[config.mk]
export PLATFORM = asap7
export DESIGN_NAME = color_bbox_detect
export DESIGN_NICKNAME = d
export VERILOG_FILES = /design/src/rtl/color_bbox_detect.sv
export SDC_FILE = /design/constraint.sdc
export NUM_CORES = 1
export LEC_CHECK = 0
export BUFFER_PORTS_ARGS = -buffer_cell BUFx3_ASAP7_75t_R
export CAP_MARGIN = 20
export CORE_MARGIN = 0.75
export CORE_UTILIZATION = 40
export CORNER = BC
export CTS_CLUSTER_DIAMETER = 5
export DETAILED_ROUTE_END_ITERATION = 10
export PLACE_DENSITY = 0.66
export SKIP_CTS_REPAIR_TIMING = 1
export SLEW_MARGIN = 5
export SYNTH_ARGS = -nofsm -noshare
export SYNTH_HDL_FRONTEND = slang
export SYNTH_SLANG_ARGS = --single-unit
export TNS_END_PERCENT = 20
[constraint.sdc]
# times in ps, capacitances in fF
create_clock -name ov5640_pclk -period 270 [get_ports ov5640_pclk]
set_input_delay 81 -clock ov5640_pclk [delete_from_list [all_inputs] [get_ports ov5640_pclk]]
set_output_delay 81 -clock ov5640_pclk [all_outputs]
set_load 1 [all_outputs]
[src/rtl/color_bbox_detect.sv]
// Colour-threshold pixel classifier with per-frame bounding-box accumulation.
// Publishes box, centre, hit count and found flag on each vsync rising edge,
// and emits a one-cycle-delayed binary mask stream for display overlay.
module color_bbox_detect #(
  parameter int unsigned H_PIXEL   = 640,
  parameter int unsigned V_PIXEL   = 480,
  parameter logic [4:0]  R_MIN     = 5'd20,
  parameter logic [5:0]  G_MAX     = 6'd24,
  parameter logic [4:0]  B_MAX     = 5'd12,
  parameter logic [18:0] MIN_COUNT = 19'd200
) (
  input  logic        ov5640_pclk,
  input  logic        sys_rst_n,
  input  logic        pix_en,
  input  logic [15:0] pix_data,
  input  logic        pix_vsync,
  input  logic        pix_href,
  output logic        bin_en,
  output logic [15:0] bin_data,
  output logic        bin_href,
  output logic        bin_vsync,
  output logic        obj_valid,
  output logic        obj_found,
  output logic [10:0] x_min,
  output logic [10:0] x_max,
  output logic [10:0] y_min,
  output logic [10:0] y_max,
  output logic [10:0] x_center,
  output logic [10:0] y_center,
  output logic [18:0] hit_cnt
);

  localparam logic [10:0] H_LIM = 11'(H_PIXEL);
  localparam logic [10:0] V_LIM = 11'(V_PIXEL);

  logic        vsync_d;
  logic        href_d;
  logic        armed;
  logic [10:0] x_cnt;
  logic [10:0] y_cnt;
  logic [10:0] acc_xmin;
  logic [10:0] acc_xmax;
  logic [10:0] acc_ymin;
  logic [10:0] acc_ymax;
  logic [18:0] acc_cnt;
  logic        vsync_rise;
  logic        href_fall;
  logic        match;
  logic        hit;

  // Edge strobes, colour test and in-window hit qualification
  always_comb begin
    vsync_rise = pix_vsync & ~vsync_d;
    href_fall  = ~pix_href & href_d;
    match      = (pix_data[15:11] >= R_MIN) && (pix_data[10:5] <= G_MAX) &&
                 (pix_data[4:0] <= B_MAX);
    hit        = pix_en && match && (x_cnt < H_LIM) && (y_cnt < V_LIM) && !vsync_rise;
  end

  // Registered copies of the sync inputs for edge detection
  always_ff @(posedge ov5640_pclk or negedge sys_rst_n) begin
    if (!sys_rst_n) begin
      vsync_d <= 1'b0;
      href_d  <= 1'b0;
    end else begin
      vsync_d <= pix_vsync;
      href_d  <= pix_href;
    end
  end

  // Column/row counters; frame start beats line end beats pixel advance
  always_ff @(posedge ov5640_pclk or negedge sys_rst_n) begin
    if (!sys_rst_n) begin
      x_cnt <= '0;
      y_cnt <= '0;
    end else if (vsync_rise) begin
      x_cnt <= '0;
      y_cnt <= '0;
    end else if (href_fall) begin
      x_cnt <= '0;
      if (y_cnt < V_LIM) y_cnt <= y_cnt + 11'd1;
    end else if (pix_en && (x_cnt < H_LIM)) begin
      x_cnt <= x_cnt + 11'd1;
    end
  end

  // Per-frame bounding box and hit-count accumulation
  always_ff @(posedge ov5640_pclk or negedge sys_rst_n) begin
    if (!sys_rst_n) begin
      acc_xmin <= '1;
      acc_xmax <= '0;
      acc_ymin <= '1;
      acc_ymax <= '0;
      acc_cnt  <= '0;
    end else if (vsync_rise) begin
      acc_xmin <= '1;
      acc_xmax <= '0;
      acc_ymin <= '1;
      acc_ymax <= '0;
      acc_cnt  <= '0;
    end else if (hit) begin
      if (x_cnt < acc_xmin) acc_xmin <= x_cnt;
      if (x_cnt > acc_xmax) acc_xmax <= x_cnt;
      if (y_cnt < acc_ymin) acc_ymin <= y_cnt;
      if (y_cnt > acc_ymax) acc_ymax <= y_cnt;
      if (acc_cnt != '1) acc_cnt <= acc_cnt + 19'd1;
    end
  end

  // Frame close: first vsync after reset only arms, later ones publish
  always_ff @(posedge ov5640_pclk or negedge sys_rst_n) begin
    if (!sys_rst_n) begin
      armed     <= 1'b0;
      obj_valid <= 1'b0;
      obj_found <= 1'b0;
      x_min     <= '0;
      x_max     <= '0;
      y_min     <= '0;
      y_max     <= '0;
      x_center  <= '0;
      y_center  <= '0;
      hit_cnt   <= '0;
    end else begin
      obj_valid <= 1'b0;
      if (vsync_rise) begin
        if (!armed) begin
          armed <= 1'b1;
        end else begin
          obj_valid <= 1'b1;
          hit_cnt   <= acc_cnt;
          if (acc_cnt >= MIN_COUNT) begin
            obj_found <= 1'b1;
            x_min     <= acc_xmin;
            x_max     <= acc_xmax;
            y_min     <= acc_ymin;
            y_max     <= acc_ymax;
            x_center  <= 11'(({1'b0, acc_xmin} + {1'b0, acc_xmax}) >> 1);
            y_center  <= 11'(({1'b0, acc_ymin} + {1'b0, acc_ymax}) >> 1);
          end else begin
            obj_found <= 1'b0;
            x_min     <= '0;
            x_max     <= '0;
            y_min     <= '0;
            y_max     <= '0;
            x_center  <= '0;
            y_center  <= '0;
          end
        end
      end
    end
  end

  // Binary mask stream, one cycle behind the pixel input
  always_ff @(posedge ov5640_pclk or negedge sys_rst_n) begin
    if (!sys_rst_n) begin
      bin_en    <= 1'b0;
      bin_data  <= '0;
      bin_href  <= 1'b0;
      bin_vsync <= 1'b0;
    end else begin
      bin_en    <= pix_en;
      bin_data  <= (pix_en && match) ? '1 : '0;
      bin_href  <= pix_href;
      bin_vsync <= pix_vsync;
    end
  end

endmodule

### Word level (Yosys, flattened, before mapping)

Index checks and enable logic that the tools add are counted.

* bitwise operators: 4
* reductions and logical operators: 24
* muxes and demuxes: 31
* add/subtract/negate cells: 5
* $lt $le $gt $ge: 10
* eq/ne operators: 1

Operators with widths (count)
* 11-bit two-way mux: 24
* 19-bit two-way mux: 3
* 11-bit by 11-bit adder with 12-bit output: 2
* 11-bit by 1-bit adder with 11-bit output (second input constant): 2
* 11-bit > comparator: 2
* 11-bit less-than comparator: 2
* 19-bit by 1-bit adder with 19-bit output (second input constant): 1
* 19-bit by 8-bit >= comparator with 1-bit output (second input constant): 1
* 19-bit != test (second input constant): 1
* 16-bit two-way mux: 1
* 2-bit nonzero test: 8
* 2-bit AND reduction: 7
* 11-bit by 10-bit less-than comparator with 1-bit output (second input constant): 1
* 11-bit by 9-bit less-than comparator with 1-bit output (second input constant): 1
* 1-bit logical AND: 7
* 6-bit by 5-bit <= comparator with 1-bit output (second input constant): 1
* 5-bit >= comparator (second input constant): 1
* 5-bit by 4-bit <= comparator with 1-bit output (second input constant): 1
* 1-bit two-way mux: 3
* 3-bit nonzero test: 1
* 1-bit AND: 2
* 1-bit NOT: 2
* 1-bit logical NOT: 1

* word-level logic and storage cells: 96
* output and inout bits: 106
* register bits: 192

### Logic depth before layout (Yosys ltp)

Gate-level depths: netlist of the first run.

* depth in word-level cells: 9
* depth in mapped cells: 10
* mapped depth without buffers: 9

### Worst setup path before layout of the first run

Ideal clock, no wire load.

* path type: register to register
* start point: reg acc_cnt[1]
* end point: reg acc_cnt[1]
* path slack: -2.0 ps
* arrival: 257.3 ps
* required time: 255.3 ps
* path buffers: 1
* clock period less this slack: 272.0 ps
* stages on the path, launching flop included: 8
* cells stage by stage: DFFASRHQNx1 -> OR4x2 -> OR5x1 -> OR4x2 -> OAI22x1 -> BUFx2 -> AO21x1 -> OA21x2

* longest elaborated chain between the ends: 4
* elaborated cells between the ends (all ways): 7
* classes of those cells: add/sub (1); eq/ne (1); mux (3); reduce/logical (2)

RTL lines
* start: declaration: line 45 `logic [18:0] acc_cnt;`
* start signal: assignment: line 106 `if (acc_cnt != '1) acc_cnt <= acc_cnt + 19'd1;`
* 19-bit by 1-bit adder with 19-bit output: line 106
* 19-bit two-way mux: line 106
* 19-bit two-way mux: line 101 `end else if (hit) begin`
* 19-bit two-way mux: line 95 `end else if (vsync_rise) begin`

Several ways; a longest one is shown, not always the timed one. The select of a mux whose other input is x is not followed.
A chain may end at the register's enable or synchronous reset.

### Worst setup path after layout of the first run

* start point: reg acc_cnt[2]
* end point: reg acc_cnt[13]

The elaborated chain is that of the path after synthesis.

==> run_results.csv, run 1 <==
group,metric,value,unit
routing,num_vias,10500,
clock_tree,clk_latency,66,ps
floorplanning,rows,72,
synthesis,synth_cell_types,42,
sta,finalClockSkew,5.36,ps
sta,fin_setup_tns,0,ps
worst_setup_path,reg2reg_slack,11,ps
routing,dr.pass1.iters,4,
placement,gp_congestion,0.533,
sta,final-max-slew-violation-count,0,
worst_setup_path,rr_worst_depth,7,
grt,grt_max_degree,83,
run_status,status,"finished, final reports clean",
worst_setup_path,start_kind,"flop",
worst_setup_path,startpoint,"acc_cnt[2]",
worst_hold_path,worstHoldPathType,"in2reg",
sta,final_hold_viol_count,0,
routing,avgViaCountPerCell,6.94,
clock_tree,clockBufferDepth,2,
worst_setup_path,critical_path_class,"reg2reg",
clock_tree,htree_levels,4,
synthesis,synth_warnings,1,
grt,overflow,0,
synthesis,yosys_most_used_dff,"DFFASRHQNx1",
routing,wl_per_cell,1.94,µm
worst_setup_path,reg2reg_to,"acc_cnt[13]",
routing,routed_wl,2.93,mm
sta,worstMarginPinSlew,106,ps
sta,layout_min_cycle_time,259,ps
power_and_ir_drop,leakage,0.103,µW
floorplanning,die_h,21.1,µm
clock_tree,clk_pin_slew,14,ps
worst_setup_path,cp.required,328,ps
worst_setup_path,rr_startpoint,"acc_cnt[2]",
floorplanning,initial_core_util,0.404,
worst_setup_path,cp-endpoint,"acc_cnt[13]",
routing,drtIter0Drc,312,
worst_setup_path,arrival,316,ps
synthesis,synth.cell_area,154,µm²
placement,dp_slack,3.67,ps
synthesis,synth_top_area_share,0.436,
sta,finalSetupViolCount,0,
sta,rsz0062_at_grt,"false",
floorplanning,die_x,21.1,µm
cells_and_area,n_antenna_cell,0,
cells_and_area,multiInputGateArea,71.6,µm²
synthesis,avgSynthCellArea,0.145,µm²
clock_tree,root_buffer,"BUFx4",
sta,period_share,0.959,
placement,portBuffers,124,
cells_and_area,seqCellArea,67.1,µm²
synthesis,synth_common_cells,"DFFASRHQNx1, INVx1, BUFx2",
clock_tree,cts_tree,"done",
power_and_ir_drop,power_density,16000,nW/µm²
synthesis,ys_seq_area_frac,0.436,
floorplanning,die-area,446,µm²
floorplanning,core_area,381,µm²
cells_and_area,syn2layout_area_growth,18.9,%
synthesis,synth.most_common_cell,"DFFASRHQNx1",
clock_tree,cts_buffers,17,
synthesis,synth.largest_area_cell,"DFFASRHQNx1",
grt,grt_pass1_wl,4.76,mm
sta,max_clock_freq,3860,MHz
routing,ant_nets,0,
placement,hpwlAfterDp,2.23,mm
power_and_ir_drop,ir_drop,0.00493,V
floorplanning,io_pins,127,
cells_and_area,nets,1379,
sta,setup_slack,11.1,ps
job,maxCapViolations,0,
sta,relSlewSlack,0.670,
worst_setup_path,crit_fanout,15,
routing,drc,0,
synthesis,ys_ff_latch,177,
clock_tree,clock-sinks,177,
synthesis,synthTopCellsByArea,"DFFASRHQNx1, OAI22x1, BUFx2",
worst_setup_path,end_kind,"flop",
cells_and_area,fillers,1940,
synthesis,netlist_instances,1059,
grt,grt_pass1_vias,9542,
synthesis,synthArstFlopShare,1.00,
cells_and_area,drive_gt1_frac,0.362,
grt,grt_usage,0.0808,
## worst max-delay path, stage by stage (launching register included)
cell and delay [ps]:
DFFASRHQNx1 44, OR4x2 42, OR5x1 34, OR4x2 42
OA22x2 26, NAND2x2 31, OR3x1 22, OAI21x1 8
## through the flow
stage / cell area (µm²) / total power (µW) / hold WS [ps] / instances / utilization
finish: 183 / 2930 / 14.9 / 1513 / 0.481
global route: 183 / 3030 / 9.05 / 1513 / 0.481
CTS: 183 / 2950 / 10.9 / 1513 / 0.481
detailed placement: 177 / 2050 / 38.5 / 1481 / 0.465
global placement: 177 / 2040 / 38.3 / 1481 / 0.465
floorplan: 162 / 1780 / 36.9 / 1235 / -
## layout by cell type (no fill, tap or decap), drive strengths merged, types with 20 or more instances in the layout
cell type	n
AOI21	21
OA21	54
INV	161
DFFASRHQN	177
AO21	39
TIEHI	177
XNOR2	36
AND2	39
BUF	237
OR3	31
OR2	27
NAND2	58
XOR2	20
OAI22	67
OAI21	37
OA211	30
## layer usage
metal | wire, µm | vias up | track usage
M5 | 51 | 0 | 0.0200
M2 | 1270 | 5955 | 0.206
M1 | - | 3984 | -
M6 | 0 | 0 | 0
M4 | 237 | 55 | 0.0216
M7 | 0 | - | 0
M3 | 1370 | 508 | 0.150
## worst min-delay path by stage
stage | start | to | cells past startpoint
after floorplan | y_center[7] | y_center[7] | 1
after global placement | x_min[0] | x_min[0] | 1
after detailed placement | y_center[7] | y_center[7] | 1
after CTS | pix_href | bin_href | 1
after global routing | pix_href | bin_href | 1
final | pix_href | bin_href | 1
## power breakdown
group          internal [µW]  switching, µW  leakage, µW
clock network            487            408      0.00504
logic                    509            437       0.0779
registers                960            127       0.0199
## logic make-up after synthesis
logic type	synth area share
AND/OR/NAND/NOR	0.147
AO/OA/AOI/OAI	0.243
XOR/XNOR	0.0583
other	0.000284
adder cells (fa/ha/maj)	0.0163
flip-flops	0.436
buffers and inverters	0.0995
## layout make-up
class,count,share of cell area
inverter,153,0.0367
tap,144,0.0229
timing repair buffer,215,0.108
clock buffer,22,0.0241
multi-input combinational,615,0.391
sequential,177,0.366
clock inverter,10,0.00804
tie,177,0.0423
## state kept, by name, indices dropped and copies added, names as in the netlist, 11 cells and up
register,cells
acc_ymax,11
y_center,11
x_max,11
x_center,11
y_cnt,11
acc_ymin,11
acc_xmin,11
acc_xmax,11
acc_cnt,19
x_min,11
y_max,11
y_min,11
x_cnt,11
hit_cnt,19
(Power assumes the default switching activity.)
==> run 2: changes to the inputs <==
- BUFFER_PORTS_ARGS: -buffer_cell BUFx3_ASAP7_75t_R -> -buffer_cell BUFx2_ASAP7_75t_R
==> run 2 against run 1 <==
Highest routed layer unchanged. Utilization decreased by 0.60 points. Cell area decreased by 1.3%. Maximum frequency increased by 2.8%. Largest cell class unchanged. Largest power group unchanged. Sequential share of layout area increased by 0.46 points. Clock skew increased by 0.29 ps. Combinational power decreased by 4.7%. Hold slack improved by 2.3 ps.
==> run_results.csv, run 2 (same netlist as run 1, synthesis figures left out) <==
group,metric,value,unit
run_status,status,"finished, final reports clean",
grt,grt_usage,0.0791,
floorplanning,die_x,21.1,µm
sta,finalSetupViolCount,0,
worst_setup_path,crit_fanout,16,
floorplanning,core_area,381,µm²
worst_setup_path,rr_worst_depth,9,
grt,grt_util_m3,0.147,
cells_and_area,most-common-layout-cells,"DFFASRHQNx1, TIEHIx1, INVx1",
routing,drc,0,
sta,period_share,0.933,
sta,finalClockSkew,5.65,ps
worst_setup_path,cp.required,189,ps
clock_tree,cts_tree,"done",
cells_and_area,seqCellArea,67.1,µm²
routing,ant_nets,0,
sta,max_clock_freq,3970,MHz
sta,layout_min_cycle_time,252,ps
routing,num_vias,10400,
cells_and_area,final_util,0.475,
routing,wl_per_cell,1.91,µm
floorplanning,die_h,21.1,µm
cells_and_area,multiInputGateArea,71.6,µm²
routing,dr.pass1.iters,4,
worst_hold_path,min_to,"bin_href",
routing,avgViaCountPerCell,6.90,
grt,top_usage_layer,"M2",
worst_hold_path,worstHoldPathCells,1,
placement,portBuffers,124,
worst_setup_path,cpMaxStageDelayCell,"DFFASRHQNx1",
sta,whs,17.2,ps
clock_tree,root_buffer,"BUFx4",
placement,hpwlAfterDp,2.18,mm
power_and_ir_drop,power_density,15600,nW/µm²
cells_and_area,fillers,1920,
cells_and_area,syn2layout_area_growth,17.4,%
clock_tree,clk_pin_slew,14,ps
floorplanning,initial_core_util,0.404,
placement,placedCellCount,1480,
worst_setup_path,end_kind,"primary output",
worst_setup_path,rr_startpoint,"acc_xmax[0]",
routing,routed_wl,2.89,mm
worst_setup_path,critical_path_class,"reg2out",
floorplanning,die-area,446,µm²
grt,grt_pass1_wl,4.69,mm
worst_setup_path,cpPeakStageDelay,47,ps
sta,relSlewSlack,0.721,
sta,final_hold_viol_count,0,
floorplanning,io_pins,127,
grt,overflow,0,
sta,worstMarginPinSlew,89.3,ps
sta,rsz0062_at_grt,"false",
clock_tree,cts_buffers,17,
worst_hold_path,hp-start,"pix_href",
routing,drtIter0Drc,278,
worst_setup_path,path_delay_family,"buffers and inverters",
grt,grt_pass1_vias,9331,
grt,grt_use_m4,0.0237,
clock_tree,htree_levels,4,
worst_setup_path,reg2reg_to,"x_center[9]",
worst_setup_path,path_cells,"INVx1, BUFx2",
grt,grt_max_degree,60,
sta,final-max-slew-violation-count,0,
clock_tree,clock-sinks,177,
worst_setup_path,start_kind,"flop",
cells_and_area,n_antenna_cell,0,
worst_setup_path,arrival,171,ps
cells_and_area,reg.largest.list,"acc_cnt (19), hit_cnt (19)",
sta,fin_setup_tns,0,ps
power_and_ir_drop,ir_drop,0.00571,V
clock_tree,clk_latency,67,ps
power_and_ir_drop,leakage,0.0990,µW
worst_setup_path,reg2reg_slack,19,ps
grt,use_m2,0.201,
job,maxCapViolations,0,
cells_and_area,drive_gt1_frac,0.361,
power_and_ir_drop,finalPower,2820,µW
floorplanning,rows,72,
clock_tree,clockBufferDepth,2,
cells_and_area,instances_no_fill,1512,
worst_setup_path,cp.buffers_inverters,2,
cells_and_area,nets,1378,
placement,gp_congestion,0.541,
worst_hold_path,worstHoldPathType,"in2reg",
## run 2: changes by cell type in the layout (fill, tap and decap cells not counted), moves of 2 or more
cell / before / now
INVx3: 1 / 4
BUFx2: 0 / 124
BUFx12: 3 / 1
INVx5: 7 / 5
BUFx3: 201 / 76
## run 2: final cells by class
cell class	instances	area share
clock inverters	12	0.00871
inverters	153	0.0372
clock buffers	20	0.0213
flip-flops and latches	177	0.371
repair buffers	214	0.0998
well taps	144	0.0232
tie cells	177	0.0428
multi-input cells	615	0.396
## run 2: layer usage
layer | up-vias | routed length [µm]
M1 | 3982 | -
M2 | 5904 | 1230
M3 | 498 | 1350
M4 | 55 | 254
M5 | 0 | 49
M6 | 0 | 0
M7 | - | 0
## run 2: how the worst max path moves through the flow
stage	startpoint	end	slack, ps	cells past startpoint
after floorplan	acc_cnt[1]	acc_cnt[9]	4	8
after global placement	pix_data[13]	acc_xmin[0]	6	9
after detailed placement	pix_data[13]	acc_ymin[0]	5	8
after CTS	bin_data[14]	bin_data[4]	16	2
after global routing	bin_data[14]	bin_data[15]	7	2
final	bin_data[14]	bin_data[4]	18	2
## run 2: metrics by stage
step                      cell area [µm²]  worst slack, ps
final                                 181             18.1
after global routing                  181             7.39
after CTS                             181             15.8
after detailed placement              175             5.29
after global placement                175             5.93
after floorplan                       162             3.90
## run 2: report_power, final
| part | switching (µW) | total, µW | internal [µW] |
|---|---|---|---|
| combinational | 433 | 902 | 469 |
| clock | 408 | 836 | 428 |
| sequential | 125 | 1080 | 960 |
| total | 966 | 2820 | 1860 |
==> run 3: changes to the inputs <==
- RECOVER_POWER: default -> 25
==> run 3 against run 2 <==
Total power hardly changed. Critical path depth stayed put. Cell count stayed put. Clock-buffer cell count stayed put. Highest routed layer unchanged. Clock skew is 0.15 ps lower. Critical path type unchanged.
==> run_results.csv, run 3 (same netlist as run 1, synthesis figures left out) <==
group,metric,value,unit
run_status,status,"finished, final reports clean",
placement,placedCellCount,1480,
clock_tree,htree_levels,4,
clock_tree,root_buffer,"BUFx4",
clock_tree,clk_latency,66,ps
clock_tree,cts_buffers,17,
job,maxCapViolations,0,
grt,grt_max_degree,60,
cells_and_area,seqCellArea,67.1,µm²
worst_setup_path,critical_path_class,"reg2out",
sta,final-max-slew-violation-count,0,
power_and_ir_drop,combPwrFrac,0.319,
worst_setup_path,crit_fanout,16,
worst_setup_path,arrival,171,ps
sta,relSlewSlack,0.396,
floorplanning,die-area,446,µm²
worst_setup_path,start_kind,"flop",
power_and_ir_drop,ir_drop,0.00571,V
floorplanning,rows,72,
routing,wl_m2,1.23,mm
worst_setup_path,cpMaxStageDelayCell,"DFFASRHQNx1",
sta,finalSetupViolCount,0,
sta,final_hold_viol_count,0,
cells_and_area,stdcell_area,181,µm²
routing,route.m3.wl,1.36,mm
power_and_ir_drop,p_switching,964,µW
routing,drtIter0Drc,290,
worst_setup_path,path_cells,"INVx1, BUFx2",
cells_and_area,reg.largest.list,"acc_cnt (19), hit_cnt (19)",
grt,overflow,0,
cells_and_area,drive_gt1_frac,0.361,
routing,wl_per_cell,1.91,µm
placement,placed_area,175,µm²
routing,wl_m4,253,µm
worst_setup_path,cp.buffers_inverters,2,
floorplanning,initial_core_util,0.404,
clock_tree,clockBufferDepth,2,
sta,worstMarginPinSlew,193,ps
sta,finalClockSkew,5.49,ps
worst_setup_path,cpPeakStageDelay,47,ps
cells_and_area,instances_no_fill,1512,
sta,rsz0062_at_grt,"false",
power_and_ir_drop,finalPower,2820,µW
sta,max_clock_freq,3960,MHz
power_and_ir_drop,clock_power_share,0.296,
routing,dr.pass1.iters,4,
routing,num_vias,10500,
worst_setup_path,end_kind,"primary output",
placement,gp_congestion,0.541,
placement,portBuffers,124,
routing,drc,0,
floorplanning,io_pins,127,
floorplanning,core_area,381,µm²
cells_and_area,most-common-layout-cells,"DFFASRHQNx1, TIEHIx1, INVx1",
grt,grt_pass1_wl,4.69,mm
grt,grt_pass1_vias,9331,
routing,routed_wl,2.89,mm
sta,period_share,0.935,
sta,layout_min_cycle_time,252,ps
worst_setup_path,path_delay_family,"buffers and inverters",
power_and_ir_drop,sequentialPowerShare,0.385,
worst_hold_path,worstHoldPathType,"in2async",
clock_tree,cts_tree,"done",
cells_and_area,fillers,1924,
clock_tree,clk_pin_slew,14,ps
routing,avgViaCountPerCell,6.95,
clock_tree,clock-sinks,177,
sta,fin_setup_tns,0,ps
power_and_ir_drop,leakage,0.0987,µW
floorplanning,die_h,21.1,µm
worst_setup_path,cp.required,189,ps
grt,grt_usage,0.0791,
routing,ant_nets,0,
power_and_ir_drop,power_density,15600,nW/µm²
floorplanning,die_x,21.1,µm
power_and_ir_drop,switching_share,0.342,
cells_and_area,syn2layout_area_growth,17.2,%
cells_and_area,nets,1378,
placement,hpwlAfterDp,2.18,mm
cells_and_area,n_antenna_cell,0,
cells_and_area,multiInputGateArea,71.6,µm²
power_and_ir_drop,p_int,1860,µW
==> run 3: cell types whose count changed in the layout (fill, tap and decap cells not counted) <==
cell	previous run	this run
BUFx2	124	131
BUFx4	2	1
BUFx6f	13	10
BUFx3	76	73
==> run 3: per-stage QoR <==
stage                     hold slack (ps)   util  worst slack, ps
after CTS                            13.8  0.475             15.8
after global placement               38.3  0.460             5.93
after global routing                 12.0  0.474             7.39
final                                16.8  0.474             17.6
after detailed placement             38.8  0.460             5.29
after floorplan                      36.9      -             3.90
==> run 3: worst paths after layout <==
kind                                    from     endpoint  slack [ps]  cells after the start
max in group asynchronous          sys_rst_n  acc_ymin[7]         128                      2
worst max register to register   acc_xmax[0]  x_center[9]          18                      9
worst max-delay path            bin_data[14]  bin_data[4]          18                      2
worst min-delay path               sys_rst_n     y_cnt[3]          17                      1
min in group ov5640_pclk            pix_href     bin_href          17                      1
worst min register to register   x_center[8]  x_center[8]          38                      1
==> run 3: layout make-up <==
class,instances,area share
timing repair buffer,214,0.0983
clock buffer,20,0.0213
tie,177,0.0429
clock inverter,12,0.00872
inverter,153,0.0372
sequential,177,0.372
multi-input combinational,615,0.397
tap,144,0.0233
==> run 3: power by group through the flow <==
| stage | sequential (µW) | clock (µW) | combinational (µW) |
|---|---|---|---|
| 5_1_grt | 1100 | 876 | 948 |
| 2_1_floorplan | 1070 | 0 | 701 |
| 4_1_cts | 1090 | 847 | 907 |
| 6_report | 1090 | 835 | 899 |
| 3_5_place_dp | 1100 | 0 | 904 |
| 3_3_place_gp | 1100 | 0 | 898 |
==> run 3: routing by layer <==
layer  part of all wire  track usage
M4                0.088       0.0237
M2                 0.42        0.201
M6                    0            0
M7                    0            0
M3                 0.47        0.147
M5                0.017       0.0182
